[config.mk]
export PLATFORM = ihp-sg13g2
export DESIGN_NAME = fp_uart_client
export DESIGN_NICKNAME = d
export VERILOG_FILES = /design/src/rtl/fp_uart_pkg.sv /design/src/rtl/fp_uart_client_edge.sv /design/src/rtl/fp_uart_client.sv
export SDC_FILE = /design/constraint.sdc
export NUM_CORES = 1
export LEC_CHECK = 0
export BUFFER_PORTS_ARGS = -buffer_cell sg13g2_buf_4
export CELL_PAD_IN_SITES_DETAIL_PLACEMENT = 0
export CELL_PAD_IN_SITES_GLOBAL_PLACEMENT = 1
export CORE_UTILIZATION = 48
export CTS_BUF_LIST = sg13g2_buf_16
export DETAILED_ROUTE_END_ITERATION = 8
export PLACE_DENSITY_LB_ADDON = 0.1
export SLEW_MARGIN = 20
export SYNTH_ARGS = -nofsm -noshare
export SYNTH_HDL_FRONTEND = slang
export SYNTH_HIERARCHICAL = 1
export SYNTH_SLANG_ARGS = --single-unit
[constraint.sdc]
create_clock -name clk -period 3.01 [get_ports clk]
set_input_delay 0.4515 -clock clk [delete_from_list [all_inputs] [get_ports clk]]
set_output_delay 0.4515 -clock clk [all_outputs]
set_load 0.03 [all_outputs]
[src/rtl/fp_uart_pkg.sv]
// fp_uart_pkg
// Shared types and constants for the FP-over-UART calculator protocol.
// Imported by the client (and optionally by the server side).
//   state_t    : protocol FSM states
//   OP_BYTES   : bytes sent per request (two 32-bit operands)
//   RES_BYTES  : bytes received per response (one 32-bit result)
//   cnt_t      : byte counter type, wide enough for OP_BYTES
package fp_uart_pkg;

    typedef enum logic [2:0] {
        IDLE    = 3'd0,
        SEND    = 3'd1,
        TX_WAIT = 3'd2,
        RECV    = 3'd3,
        DONE    = 3'd4
    } state_t;

    localparam int OP_BYTES  = 8;
    localparam int RES_BYTES = 4;
    localparam int CNT_W     = $clog2(OP_BYTES);

    typedef logic [CNT_W-1:0] cnt_t;

endpackage

[src/rtl/fp_uart_client_edge.sv]
// posedgeDect
// Rising-edge detector producing a registered one-cycle pulse.
// A level that stays high produces exactly one pulse.
//   clk     : system clock
//   rst_n   : asynchronous active-low reset
//   i_sig   : level input (uart rx-done level)
//   o_pulse : one-cycle pulse, one clock after the rising edge is sampled
module posedgeDect (
    input  logic clk,
    input  logic rst_n,
    input  logic i_sig,
    output logic o_pulse
);

    logic r_prev;
    logic r_pulse;

    always_ff @(posedge clk or negedge rst_n) begin
        if (!rst_n) begin
            r_prev  <= 1'b0;
            r_pulse <= 1'b0;
        end else begin
            r_prev  <= i_sig;
            r_pulse <= i_sig & ~r_prev;
        end
    end

    assign o_pulse = r_pulse;

endmodule

[src/rtl/fp_uart_client.sv]
// fp_uart_client
// Host-side initiator for the FP-over-UART calculator. Sends op1 then op2
// (8 bytes, MSB byte first) through a uart byte interface, then collects a
// 4-byte result (MSB first) and presents it with a one-cycle valid strobe.
//
// Optional build macro: FP_CLIENT_TIMEOUT_EN enables a response timeout of
// TIMEOUT_CYCLES clocks while waiting for result bytes. Without it, timeout
// is tied low and the block waits for the reply indefinitely.
//
// Ports:
//   clk, rst_n            : clock, asynchronous active-low reset
//   start, op1, op2       : request and operands (accepted only when ready)
//   ready                 : high only in IDLE
//   result, result_valid  : last complete result and its one-cycle strobe
//   timeout               : one-cycle strobe on response timeout
//   send_data, tx_data    : byte send request to the uart transmitter
//   tx_done               : uart transmitter finished the byte
//   rx_done_raw, rx_data  : uart receive-done level and received byte
module fp_uart_client
    import fp_uart_pkg::*;
#(
    parameter int unsigned TIMEOUT_CYCLES = 50000000
) (
    input  logic        clk,
    input  logic        rst_n,
    input  logic        start,
    input  logic [31:0] op1,
    input  logic [31:0] op2,
    output logic        ready,
    output logic [31:0] result,
    output logic        result_valid,
    output logic        timeout,
    output logic        send_data,
    output logic [7:0]  tx_data,
    input  logic        tx_done,
    input  logic        rx_done_raw,
    input  logic [7:0]  rx_data
);

    state_t      r_state, w_state_next;
    cnt_t        r_cnt, w_cnt_next;
    logic [63:0] r_shreg, w_shreg_next;
    logic [31:0] r_acc, w_acc_next;
    logic [31:0] r_result, w_result_next;
    logic        r_result_valid, w_result_valid_next;
    logic        r_send_data, w_send_data_next;
    logic [7:0]  r_tx_data, w_tx_data_next;
    logic        w_rx_pulse;
    logic        w_to_hit;

    posedgeDect u_rx_edge (
        .clk     (clk),
        .rst_n   (rst_n),
        .i_sig   (rx_done_raw),
        .o_pulse (w_rx_pulse)
    );

`ifdef FP_CLIENT_TIMEOUT_EN
    localparam int TO_W = $clog2(TIMEOUT_CYCLES + 1);
    localparam logic [TO_W-1:0] TO_LAST = TO_W'(TIMEOUT_CYCLES - 1);

    logic [TO_W-1:0] r_to_cnt;
    logic            r_timeout;

    // A byte arriving in the same cycle as expiry wins over the timeout.
    assign w_to_hit = (r_state == RECV) && !w_rx_pulse && (r_to_cnt == TO_LAST);

    // Held at zero outside RECV, so it always starts from zero on entry.
    always_ff @(posedge clk or negedge rst_n) begin
        if (!rst_n) begin
            r_to_cnt  <= '0;
            r_timeout <= 1'b0;
        end else begin
            if ((r_state != RECV) || w_rx_pulse || w_to_hit) begin
                r_to_cnt <= '0;
            end else begin
                r_to_cnt <= r_to_cnt + 1'b1;
            end
            r_timeout <= w_to_hit;
        end
    end

    assign timeout = r_timeout;
`else
    assign w_to_hit = 1'b0;
    assign timeout  = 1'b0;
`endif

    always_ff @(posedge clk or negedge rst_n) begin
        if (!rst_n) begin
            r_state        <= IDLE;
            r_cnt          <= '0;
            r_shreg        <= '0;
            r_acc          <= '0;
            r_result       <= '0;
            r_result_valid <= 1'b0;
            r_send_data    <= 1'b0;
            r_tx_data      <= '0;
        end else begin
            r_state        <= w_state_next;
            r_cnt          <= w_cnt_next;
            r_shreg        <= w_shreg_next;
            r_acc          <= w_acc_next;
            r_result       <= w_result_next;
            r_result_valid <= w_result_valid_next;
            r_send_data    <= w_send_data_next;
            r_tx_data      <= w_tx_data_next;
        end
    end

    always_comb begin
        w_state_next        = r_state;
        w_cnt_next          = r_cnt;
        w_shreg_next        = r_shreg;
        w_acc_next          = r_acc;
        w_result_next       = r_result;
        w_result_valid_next = 1'b0;

        case (r_state)
            IDLE: begin
                if (start) begin
                    w_shreg_next = {op1, op2};
                    w_acc_next   = '0;
                    w_cnt_next   = '0;
                    w_state_next = SEND;
                end
            end
            SEND: begin
                w_state_next = TX_WAIT;
            end
            TX_WAIT: begin
                if (tx_done) begin
                    w_shreg_next = {r_shreg[55:0], 8'h00};
                    if (r_cnt == cnt_t'(OP_BYTES - 1)) begin
                        w_cnt_next   = '0;
                        w_state_next = RECV;
                    end else begin
                        w_cnt_next   = r_cnt + 1'b1;
                        w_state_next = SEND;
                    end
                end
            end
            RECV: begin
                if (w_rx_pulse) begin
                    w_acc_next = {r_acc[23:0], rx_data};
                    if (r_cnt == cnt_t'(RES_BYTES - 1)) begin
                        // Result and strobe are registered on DONE entry so
                        // both are visible during the DONE cycle itself.
                        w_cnt_next          = '0;
                        w_result_next       = {r_acc[23:0], rx_data};
                        w_result_valid_next = 1'b1;
                        w_state_next        = DONE;
                    end else begin
                        w_cnt_next = r_cnt + 1'b1;
                    end
                end else if (w_to_hit) begin
                    w_cnt_next   = '0;
                    w_acc_next   = '0;
                    w_state_next = IDLE;
                end
            end
            DONE: begin
                w_state_next = IDLE;
            end
            default: begin
                w_state_next = IDLE;
            end
        endcase

        // send_data is high exactly while in SEND; tx_data carries the top
        // byte of the (possibly just shifted) shift register and otherwise holds.
        w_send_data_next = (w_state_next == SEND);
        w_tx_data_next   = w_send_data_next ? w_shreg_next[63:56] : r_tx_data;
    end

    assign ready        = (r_state == IDLE);
    assign result       = r_result;
    assign result_valid = r_result_valid;
    assign send_data    = r_send_data;
    assign tx_data      = r_tx_data;

endmodule

======== Yosys cells after proc, flatten, opt, wreduce, memory -nomap -nowiden ========
Cells that the tools add are included.
word-level totals
  register bits ........................... 138
cells by class
  $add $sub $neg .......................... 1
  equality and inequality tests ........... 9
  multiplexer cells ....................... 21
  bitwise logic cells ..................... 2
  reduce and logical (&&, ||, !) cells .... 8
operators with widths
  cell                   count
  $mux W64               2
  $pmux W64 S2           1
  $mux W24               2
  $pmux W24 S2           1
  $mux W3                9
  $pmux W3 S4            1
  $eq A3 B2 Y1 const B   3
  $pmux W3 S3            1
  $reduce_and A3 Y1      3
  $eq A3 B1 Y1 const B   2
  $ne A2 B2 Y1 const B   2
  $reduce_and A4 Y1      1
  $reduce_bool A2 Y1     2
  $add A3 B1 Y3 const B  1
  $eq A3 B3 Y1 const B   1
  $logic_not A3 Y1       1
  $mux W1                3
  $reduce_bool A3 Y1     1
  $mux W2                1
  $ne A2 B1 Y1 const B   1
  $and A1 B1 Y1          1
  $not A1 Y1             1

======== Logic depth before layout (Yosys ltp) ========
Gate-level depths: netlist of the first run.
  word-level depth ........................ 5
  depth in mapped cells ................... 9
  gate-level depth less buffers ........... 4

======== Hierarchy ========
The synthesis of the first run kept the hierarchy.
by module, submodules not included
  module          instances  cells an instance  area an instance (um2)
  fp_uart_client  1          536                10425.5
  posedgeDect     1          3                  110.7

======== Least setup slack after synthesis of the first run ========
No wires, ideal clock.
  path kind ............................... input to register
  start ................................... input port start
  end ..................................... register r_acc[10]
  arrival time ............................ 1.117 ns
  data required time ...................... 2.889 ns
  slack ................................... 1.772 ns
  stages .................................. 8
  buffers on the path ..................... 4
  cell sequence ........................... nor2b_1 -> buf_4 -> and2_1 -> buf_2 -> a21o_1 -> buf_4 -> buf_8 -> o21ai_1
between the ends
  word-level cells in the longest chain between the ends .. 2
ends and longest elaborated chain
  item                         RTL line               source
  from (decl)                  fp_uart_client.sv:26   input logic start,
  $ne A2 B2 Y1 (no line)       n/a
  $reduce_and A3 Y1 (no line)  n/a
  to (signal assigned)         fp_uart_client.sv:103  r_acc <= w_acc_next;
  to (decl)                    fp_uart_client.sv:43   logic [31:0] r_acc, w_acc_next;
Every way passes these cells.
A chain may end at the register's enable or synchronous reset.

======== Worst setup path in the final report of the first run ========
  start ................................... register r_state[0]
  end ..................................... register r_result[21] (netlist: result[21])
between the ends
  word-level cells in the longest chain between the ends .. 2
ends and longest elaborated chain
  item                         RTL line               source
  from (decl)                  fp_uart_client.sv:40   state_t r_state, w_state_next;
  from (signal assigned)       fp_uart_client.sv:100  r_state <= w_state_next;
  $eq A3 B2 Y1                 fp_uart_client.sv:119  case (r_state)
  $reduce_and A3 Y1 (no line)  n/a
  to (signal assigned)         fp_uart_client.sv:104  r_result <= w_result_next;
  to (decl)                    fp_uart_client.sv:44   logic [31:0] r_result, w_result_next;
Every way passes these cells.

==> results of run 1 <==
metrics by stage:
stage / instance area [um2] / setup slack (ps) / total power (uW) / util, % / cells
floorplan: 10500 / 1770 / 4140 / - / 539
global placement: 12000 / 1240 / 4400 / 56.4 / 679
detailed placement: 12000 / 1180 / 4430 / 56.4 / 679
CTS: 14200 / 1280 / 7570 / 66.9 / 729
global route: 14200 / 1160 / 7850 / 66.9 / 729
finish: 14200 / 1270 / 7550 / 66.9 / 729
kinds of logic after synthesis:
group | Yosys count | synth area share (%)
muxes | 35 | 6.03
and+or+nand+nor | 69 | 6.27
AOI/OAI and AO/OA | 165 | 15.4
other | 1 | 0.0689
DFF | 129 | 60.0
buffers and inverters | 140 | 12.3
critical path, stage by stage (launching register included):
cell	delay [ps]
dfrbpq_1	260
nor2b_2	250
and2_2	160
and3_2	230
buf_1	240
buf_1	270
mux2_1	210
final cells by class:
| cell class | count | area, um2 |
|---|---|---|
| Tie cell | 1 | 7.26 |
| Multi-Input combinational cell | 269 | 2920 |
| Clock inverter | 1 | 5.44 |
| Clock buffer | 49 | 2220 |
| Fill cell | 988 | 7030 |
| Timing Repair Buffer | 188 | 2230 |
| Inverter | 92 | 501 |
| Sequential cell | 129 | 6320 |
per-layer routing:
metal	up-vias	global-route usage, %	routed length [um]
Metal2	1971	20.4	10700
Metal3	23	13.9	9560
Metal1	2321	-	-
Metal5	-	0	0
Metal4	0	0	63
sequential cells by signal, summed over array words and instances (netlist names):
name and count:
r_acc 24, result 32, result_valid 1, u_rx_edge/o_pulse 1, u_rx_edge/r_prev 1, send_data 1
r_state 2, tx_data 8, r_shreg 56, r_cnt 3
worst max-delay path by stage:
| stage | start | end | depth (start not counted) |
|---|---|---|---|
| floorplan | start | r_acc[10] | 8 |
| global placement | start | r_shreg[8] | 9 |
| detailed placement | start | r_shreg[13] | 9 |
| CTS | r_state[0] | result[11] | 6 |
| global route | r_state[0] | result[11] | 6 |
| finish | r_state[0] | result[21] | 6 |
placed cells by master (no fill, tap or decap), types with 10 or more instances in the layout:
cell type | netlist | layout
nand4_1 | 24 | 24
mux2_1 | 35 | 35
o21ai_1 | 92 | 92
buf_16 | 5 | 49
a21o_1 | 10 | 10
a22oi_1 | 49 | 49
buf_1 | 11 | 68
inv_1 | 92 | 93
nand3_1 | 12 | 12
dfrbpq_1 | 129 | 129
a21oi_1 | 14 | 14
buf_4 | 4 | 119
nand2_1 | 14 | 14
power by group through the flow:
stage          combinational [uW]  clock [uW]  sequential [uW]
2_1_floorplan                 834           0             3310
5_1_grt                      1300        3230             3320
6_report                     1150        3120             3280
3_3_place_gp                 1120           0             3280
4_1_cts                      1160        3130             3280
3_5_place_dp                 1140           0             3290
==> results.md, run 1 <==
* Number of global-route vias before repair at approximately 4.9k
* Critical Path RT at roughly 3200 ps
* Fin nets at 807
* CTS Sinks at around 130
* Period utilisation layout at 57.9%
* First-pass DRT Iterations at 4
* Height of the die at about 180 um
* Reg2Reg Depth at 6
* CTS buffer count at between 40 and 50
* Ranking of synthesized cells by area: dfrbpq_1, o21ai_1, mux2_1
* Worst Skew at 7.10 ps
* IO Count at between 100 and 150
* WL/cell at about 28 um
* Failing checks: fanout limit
* Max-fanout violation count at 1
* IO Port Bufs at approximately 120
* Status: complete, but fails checks
* Tot GR Track Use at ~8.4%
* Count leader, synth: dfrbpq_1
* Post-CTS Hold Buffers at 0
* Gate power share at 15.3%
* Final setup viols at 0
* Crit. End Element: flop
* Hold-critical path endpoint: u_rx_edge/o_pulse
* Clk Latency, worst-skew pair at approximately 280 ps
* CTS tree: done
* Hold Path Origin: u_rx_edge/r_prev
* Syn Area/Cell at roughly 20 um2
* Least-Margin Pin Slew at 317 ps
* Rel. slew slack at 87.3%
* Cell variety after synth at 26
* DR vias at 4,315
* Tapcell count at 0
* Largest net degree at the start of global routing at 17
* Core Rows at 38
* Post-CTS Resized at 0
* Syn Inst Count at roughly 540
* Routed wire length at ~20,000 um
* NetSw at between 1500 and 2000 uW
* Ys Warns at 4
* Layout cell share with drive strength beyond 1 at around a quarter
* Top cells by count, synth: dfrbpq_1, inv_1, o21ai_1
* Max Freq at between 0.5 and 0.6 GHz
* Tmin final at 1740 ps
* Hold depth at 1
* Max capacitance violation total at 0
* Syn nets at 616
* Crit path arrival time at 1900 ps
* Residual DRC at 0
* Synth area leader: dfrbpq_1
* Cell Int Power at between 5000 and 6000 uW
* Fin Hold WS at between 200 and 250 ps
* Worst vdd ir at 6.09 mV
* Initial antenna violation count at 0
* Setup TNS at 0 ps
* Worst Setup Path Type: flop to flop
* Crit-path max FO at 8
* Critical R2R Capture: result[21]
* Max clock buf depth at 3
* Grt total ovfl at 0
* RSZ-0062 raised after global routing: false
* Initial drt markers at about 280
* Root Buffer Master: buf_16
* Die X at 183 um
* Placer Congestion at approximately 0.53
* Diode count at 0
* Worst Hold Class: flop to flop
* Final Hold Vio Count at 0
* H-tree depth at 5
* Sw frac at 21.8%
* Dpl hpwl at roughly 15,000 um
* Max Slew Vio Count at 0
* Area grow syn2layout at 34.8%
* Drt via density at 5.92
* Synth Cell Area at roughly 11,000 um2
* Sequential Power Share at 43.4%
* Clk pwr share at between 40% and 50%
* Synthesized flop and latch total at roughly 130
* Initial Util at roughly 50%
* Synth Flop Type: dfrbpq_1
* Seq/Total Area, Yosys at ~60%
* Pleak at 0.571 uW
* Share of the synthesized area in the top cell type at 60.0%
* Crit start category: flop
* Antenna Nets Post-Route at 0
* Reg-to-reg slack, setup at roughly 1300 ps
* Postcts setup bufs at 0
* Worst-path clk slew at 20 ps
* PD cells at between 500 and 600 nW/um2
* Core area at approximately 21,000 um2
* First-pass GRT wire length at around 32,000 um
* FF-to-FF Start: r_state[0]
* DIE AREA at around 34,000 um2
No activity file was read; power rests on OpenSTA's default activity.
==> inputs of run 2 (changes only) <==
--- a/config.mk
+++ b/config.mk
@@ -8,7 +8,7 @@
 export BUFFER_PORTS_ARGS = -buffer_cell sg13g2_buf_4
 export CELL_PAD_IN_SITES_DETAIL_PLACEMENT = 0
 export CELL_PAD_IN_SITES_GLOBAL_PLACEMENT = 1
-export CORE_UTILIZATION = 48
+export CORE_UTILIZATION = 40
 export CTS_BUF_LIST = sg13g2_buf_16
 export DETAILED_ROUTE_END_ITERATION = 8
 export PLACE_DENSITY_LB_ADDON = 0.1
==> constraint.sdc (replaced) <==
create_clock -name clk -period 1.5 [get_ports clk]
set_input_delay 0.225 -clock clk [delete_from_list [all_inputs] [get_ports clk]]
set_output_delay 0.225 -clock clk [all_outputs]
set_load 0.03 [all_outputs]
==> run 2 against run 1 <==
The run still ends with fanout limit unresolved. Total power is 100% higher. Critical endpoint is now r_acc[1]. Combinational power is 110% higher. Hold slack worse by 200 ps. Highest routed layer unchanged. Clock skew hardly changed.
==> results.md, run 2 (same netlist as run 1, synthesis figures left out) <==
* Most used cells in the layout excluding fill and tap cells: dfrbpq_1, buf_4, inv_1
* Worst-path clk slew at ~20 ps
* CTS buffer count at 49
* Final Hold Vio Count at 0
* Reg-to-reg slack, setup at 200 ps
* CTS tree: done
* Failing checks: fanout limit
* Design area at approximately 14,000 um2
* Critical R2R Capture: r_acc[1]
* Metal3 wire length at slightly below 10,000 um
* Hold Path Origin: rx_done_raw
* Worst Skew at ~7.0 ps
* H-tree depth at 5
* Sequential Power Share at a little over two fifths
* DIE AREA at a little under 40,000 um2
* Final setup viols at 0
* Worst vdd ir at between 10 and 15 mV
* Dpl hpwl at 15,800 um
* Pleak at about 0.84 uW
* Gate power share at around 16%
* FF-to-FF Start: r_state[0]
* Core Rows at 42
* Commonest non-fill, non-tap cell in the layout: dfrbpq_1
* Area of the multi-input gates at 2920 um2
* Layout cell share with drive strength beyond 1 at about a quarter
* Top reg by flops: r_shreg
* Critical Path Most Common Cell: buf_1
* First-pass DRT Iterations at 4
* Max incr delay on CP at about 250 ps
* DR vias at ~4.4k
* Diode count at 0
* RSZ-0062 raised after global routing: false
* Status: complete, but fails checks
* Max capacitance violation total at 0
* Dpl ws at roughly 200 ps
* Sw frac at 21.8%
* Root Buffer Master: buf_16
* Worst Setup Path Type: flop to flop
* Sequential cell area at ~6300 um2
* Grt total ovfl at 0
* Tapcell count at 0
* Max Slew Vio Count at 0
* Fill count at 1,342
* Placer Congestion at 0.539
* WL Metal2 at 11,000 um
* PD cells at roughly 1100 nW/um2
* Crit. Startpoint: r_state[0]
* Drt via density at between 5 and 6
* Die X at a little under 200 um
* Core area at approximately 26,000 um2
* Initial antenna violation count at 0
* IO Port Bufs at 119
* Crit. End Element: flop
* Tot GR Track Use at about 7.5%
* Critical path buffer and inverter count at 3
* Critical Path RT at 1650 ps
* First-pass GRT wire length at ~33,000 um
* Worst Hold Class: input pin to flop
* Max clock buf depth at 3
* Max Freq at 0.771 GHz
* Crit-path max FO at 8
* Tmin final at 1300 ps
* Final WS setup at around 200 ps
* Crit start category: flop
* Initial Util at between 40% and 50%
* Max-fanout violation count at 1
* Antenna Nets Post-Route at 0
* Cell Int Power at between 10,000 and 15,000 uW
* Setup TNS at 0 ps
* IO Count at 121
* Reg2Reg Depth at 6
* Routed wire length at ~21,000 um
* Worst path depth at 6
* WL/cell at about 28 um
* Post-CTS Resized at 0
* Post-CTS Hold Buffers at 0
* Clk pwr share at about two fifths
* NetSw at roughly 3300 uW
* Setup crit end: r_acc[1]
* Crit-path cells: nor2b_2 > buf_1 > buf_1 > buf_1 > nand4_1 > o21ai_1
* Least-Margin Pin Slew at 321 ps
* CP delay by family, top: buffers and inverters
* Max reg flops at between 50 and 60
* Fin nets at 822
* Crit path arrival time at about 1400 ps
* CTS Sinks at between 100 and 150
* Metal4 Wirelength at around 190 um
* Postcts setup bufs at 0
* Placed cell areas at 12,200 um2
* Rel. slew slack at ~87%
* Clk Latency, worst-skew pair at slightly below 300 ps
* Initial drt markers at roughly 190
* Number of global-route vias before repair at roughly 5.0k
* Period utilisation layout at between 80 and 90%
* Area grow syn2layout at 36.6%
* CP max stage cell: dfrbpq_1
* Residual DRC at 0
* Largest net degree at the start of global routing at 17
* Height of the die at between 150 and 200 um
* Fin Hold WS at between 30 and 40 ps
==> run 2: cell types whose count changed in the layout (fill, tap and decap cells not counted), sizes merged <==
cell	before	now
buf	237	252
==> run 2: per-stage QoR <==
step	utilization, %	power [uW]	instances
2_1_floorplan	-	8310	539
3_3_place_gp	47.4	8960	693
3_5_place_dp	47.4	9010	694
4_1_cts	56.1	15300	744
5_1_grt	56.1	15900	744
6_report	56.1	15200	744
==> run 2: final cells by class <==
cell class | instances | share of cell area (%)
multi-input cells | 269 | 20.3
repair buffers | 203 | 16.8
inverters | 92 | 3.48
clock buffers | 49 | 15.4
clock inverters | 1 | 0.0378
tie cells | 1 | 0.0504
flip-flops and latches | 129 | 43.9
==> run 2: metal layers <==
layer	track usage, %	vias to the layer above	share of wire (%)
Metal1	-	2347	-
Metal2	18.0	2018	52
Metal3	12.4	30	47
Metal4	0	0	0.90
Metal5	0	-	0
==> run 2: power by group through the flow <==
stage	sequential (uW)	combinational (uW)	clock, uW
final	6590	2390	6260
after global routing	6670	2690	6500
after CTS	6600	2420	6310
after detailed placement	6620	2380	0
after global placement	6600	2350	0
after floorplan	6640	1670	0
==> run 2: worst min-delay path by stage <==
stage	endpoint	slack, ps	depth (start not counted)
final	u_rx_edge/r_prev	40	1
after floorplan	u_rx_edge/o_pulse	220	1
after CTS	u_rx_edge/r_prev	20	1
after global routing	u_rx_edge/r_prev	5	1
after global placement	u_rx_edge/o_pulse	230	1
after detailed placement	u_rx_edge/o_pulse	230	1
==> run 2: worst register-to-register path: cells and delay by family (launching register included) <==
family / cells / stage delay [ps]
compound gates: 1 / 60
simple gates: 2 / 320
flops: 1 / 250
buf+inv: 3 / 540
==> inputs of run 3 (changes only) <==
==> constraint.sdc (replaced) <==
create_clock -name clk -period 1.5 [get_ports clk]
set_input_delay 0.3 -clock clk [delete_from_list [all_inputs] [get_ports clk]]
set_output_delay 0.3 -clock clk [all_outputs]
set_load 0.03 [all_outputs]
==> run 3 against run 2 <==
The run still ends with fanout limit unresolved. Sequential power hardly changed. First-iteration DRC count stayed put. Combinational power hardly changed. Global-route usage hardly changed. Highest routed layer unchanged.
==> results.md, run 3 (same netlist as run 1, synthesis figures left out) <==
* Fin Hold WS at 111 ps
* First-pass DRT Iterations at 4
* Post-CTS Hold Buffers at 0
* RSZ-0062 raised after global routing: false
* Final Hold Vio Count at 0
* Max incr delay on CP at between 200 and 250 ps
* Failing checks: fanout limit
* Pleak at between 0.8 and 0.9 uW
* Worst vdd ir at 14.0 mV
* DIE AREA at between 30,000 and 40,000 um2
* Diode count at 0
* Number of global-route vias before repair at 5,036
* First-pass GRT wire length at about 33,000 um
* Antenna Nets Post-Route at 0
* Setup crit end: result[0]
* Initial drt markers at around 190
* Layout cell share with drive strength beyond 1 at about a quarter
* Crit. End Element: flop
* Worst Setup Path Type: flop to flop
* Dpl hpwl at around 16,000 um
* Worst Skew at approximately 5.7 ps
* Max Slew Vio Count at 0
* Placed cell areas at 12,100 um2
* Period utilisation layout at 86.2%
* CP delay by family, top: simple AND/OR/NAND/NOR gates
* Worst Hold Class: input pin to flop
* Max Freq at ~0.77 GHz
* Crit. Startpoint: r_state[0]
* Routed wire length at approximately 20,000 um
* Reg-to-reg slack, setup at between 200 and 250 ps
* PD cells at between 1000 and 1500 nW/um2
* Max clock buf depth at 3
* Rel. slew slack at approximately 88%
* Max-fanout violation count at 1
* Clk Latency, worst-skew pair at between 200 and 300 ps
* Height of the die at between 150 and 200 um
* Area grow syn2layout at 36.3%
* Residual DRC at 0
* Final setup viols at 0
* Largest net degree at the start of global routing at 17
* Tmin final at ~1300 ps
* FF-to-FF Start: r_state[0]
* Status: complete, but fails checks
* Critical path buffer and inverter count at 2
* Crit start category: flop
* Crit path arrival time at between 1000 and 1500 ps
* Max capacitance violation total at 0
* Core Rows at 42
* Design area at between 10,000 and 15,000 um2
* DR vias at 4,432
* Hold depth at 1
* Reg2Reg Depth at 6
* IO Count at 121
* Drt via density at 5.99
* Placer Congestion at approximately 0.55
* Setup TNS at 0 ps
* Critical R2R Capture: result[0]
* WL/cell at ~28 um
* Initial Util at between 40 and 50%
* Tapcell count at 0
* Post-CTS Resized at 0
* Grt total ovfl at 0
* IO Port Bufs at between 100 and 150
* Tot GR Track Use at 7.46%
* Worst path depth at 6
* Commonest non-fill, non-tap cell in the layout: dfrbpq_1
* Critical Path RT at between 1500 and 2000 ps
* Worst-path clk slew at ~20 ps
* Max reg flops at 56
* Initial antenna violation count at 0
* Fin nets at approximately 820
* CTS Sinks at around 130
* Postcts setup bufs at 0
* Least-Margin Pin Slew at approximately 310 ps
* Most used cells in the layout excluding fill and tap cells: dfrbpq_1, buf_4, inv_1
* Die X at between 150 and 200 um
* Core area at around 26,000 um2
* Crit-path cells: nor2b_2 > and2_2 > and3_2 > buf_8 > buf_2 > mux2_1
* H-tree depth at 5
* Top reg by flops: r_shreg
* Crit-path max FO at 8
* Root Buffer Master: buf_16
* Fin util at between 50% and 60%
* CTS tree: done
* CTS buffer count at 49
* CP max stage cell: dfrbpq_1
-- run 3: cell count changes in the layout (fill, tap and decap cells not counted) --
| cell | before | now |
|---|---|---|
| buf_4 | 119 | 121 |
| buf_8 | 4 | 3 |
| buf_2 | 11 | 10 |
| buf_1 | 69 | 65 |
-- run 3: worst min path at each step --
stage / start / to
finish: rx_done_raw / u_rx_edge/r_prev
global route: rx_done_raw / u_rx_edge/r_prev
CTS: rx_done_raw / u_rx_edge/r_prev
detailed placement: u_rx_edge/r_prev / u_rx_edge/o_pulse
global placement: u_rx_edge/r_prev / u_rx_edge/o_pulse
floorplan: u_rx_edge/r_prev / u_rx_edge/o_pulse
-- run 3: metal layers --
metal	up-vias	GRT usage [%]	wire [um]
Metal5	-	0	0
Metal4	0	0	121
Metal3	20	12.7	10100
Metal2	2063	17.6	10400
Metal1	2349	-	-
-- run 3: cell type report --
class	instances	area, um2
Tie cell	1	7.26
Fill cell	1372	11300
Timing Repair Buffer	199	2390
Inverter	92	501
Clock buffer	49	2220
Clock inverter	1	5.44
Sequential cell	129	6320
Multi-Input combinational cell	269	2920
-- run 3: report_power, final --
part           switching (uW)  internal, uW  total [uW]
sequential                394          6190        6580
combinational            1360          1000        2370
clock                    1510          4720        6230
total                    3270         11900       15200
-- run 3: per-stage QoR --
stage               setup WS (ps)  instances  total power (uW)
floorplan                     304        539              8310
global placement              199        690              8940
detailed placement            161        690              8980
CTS                           157        740             15300
global route                 86.3        740             15800
finish                        207        740             15200
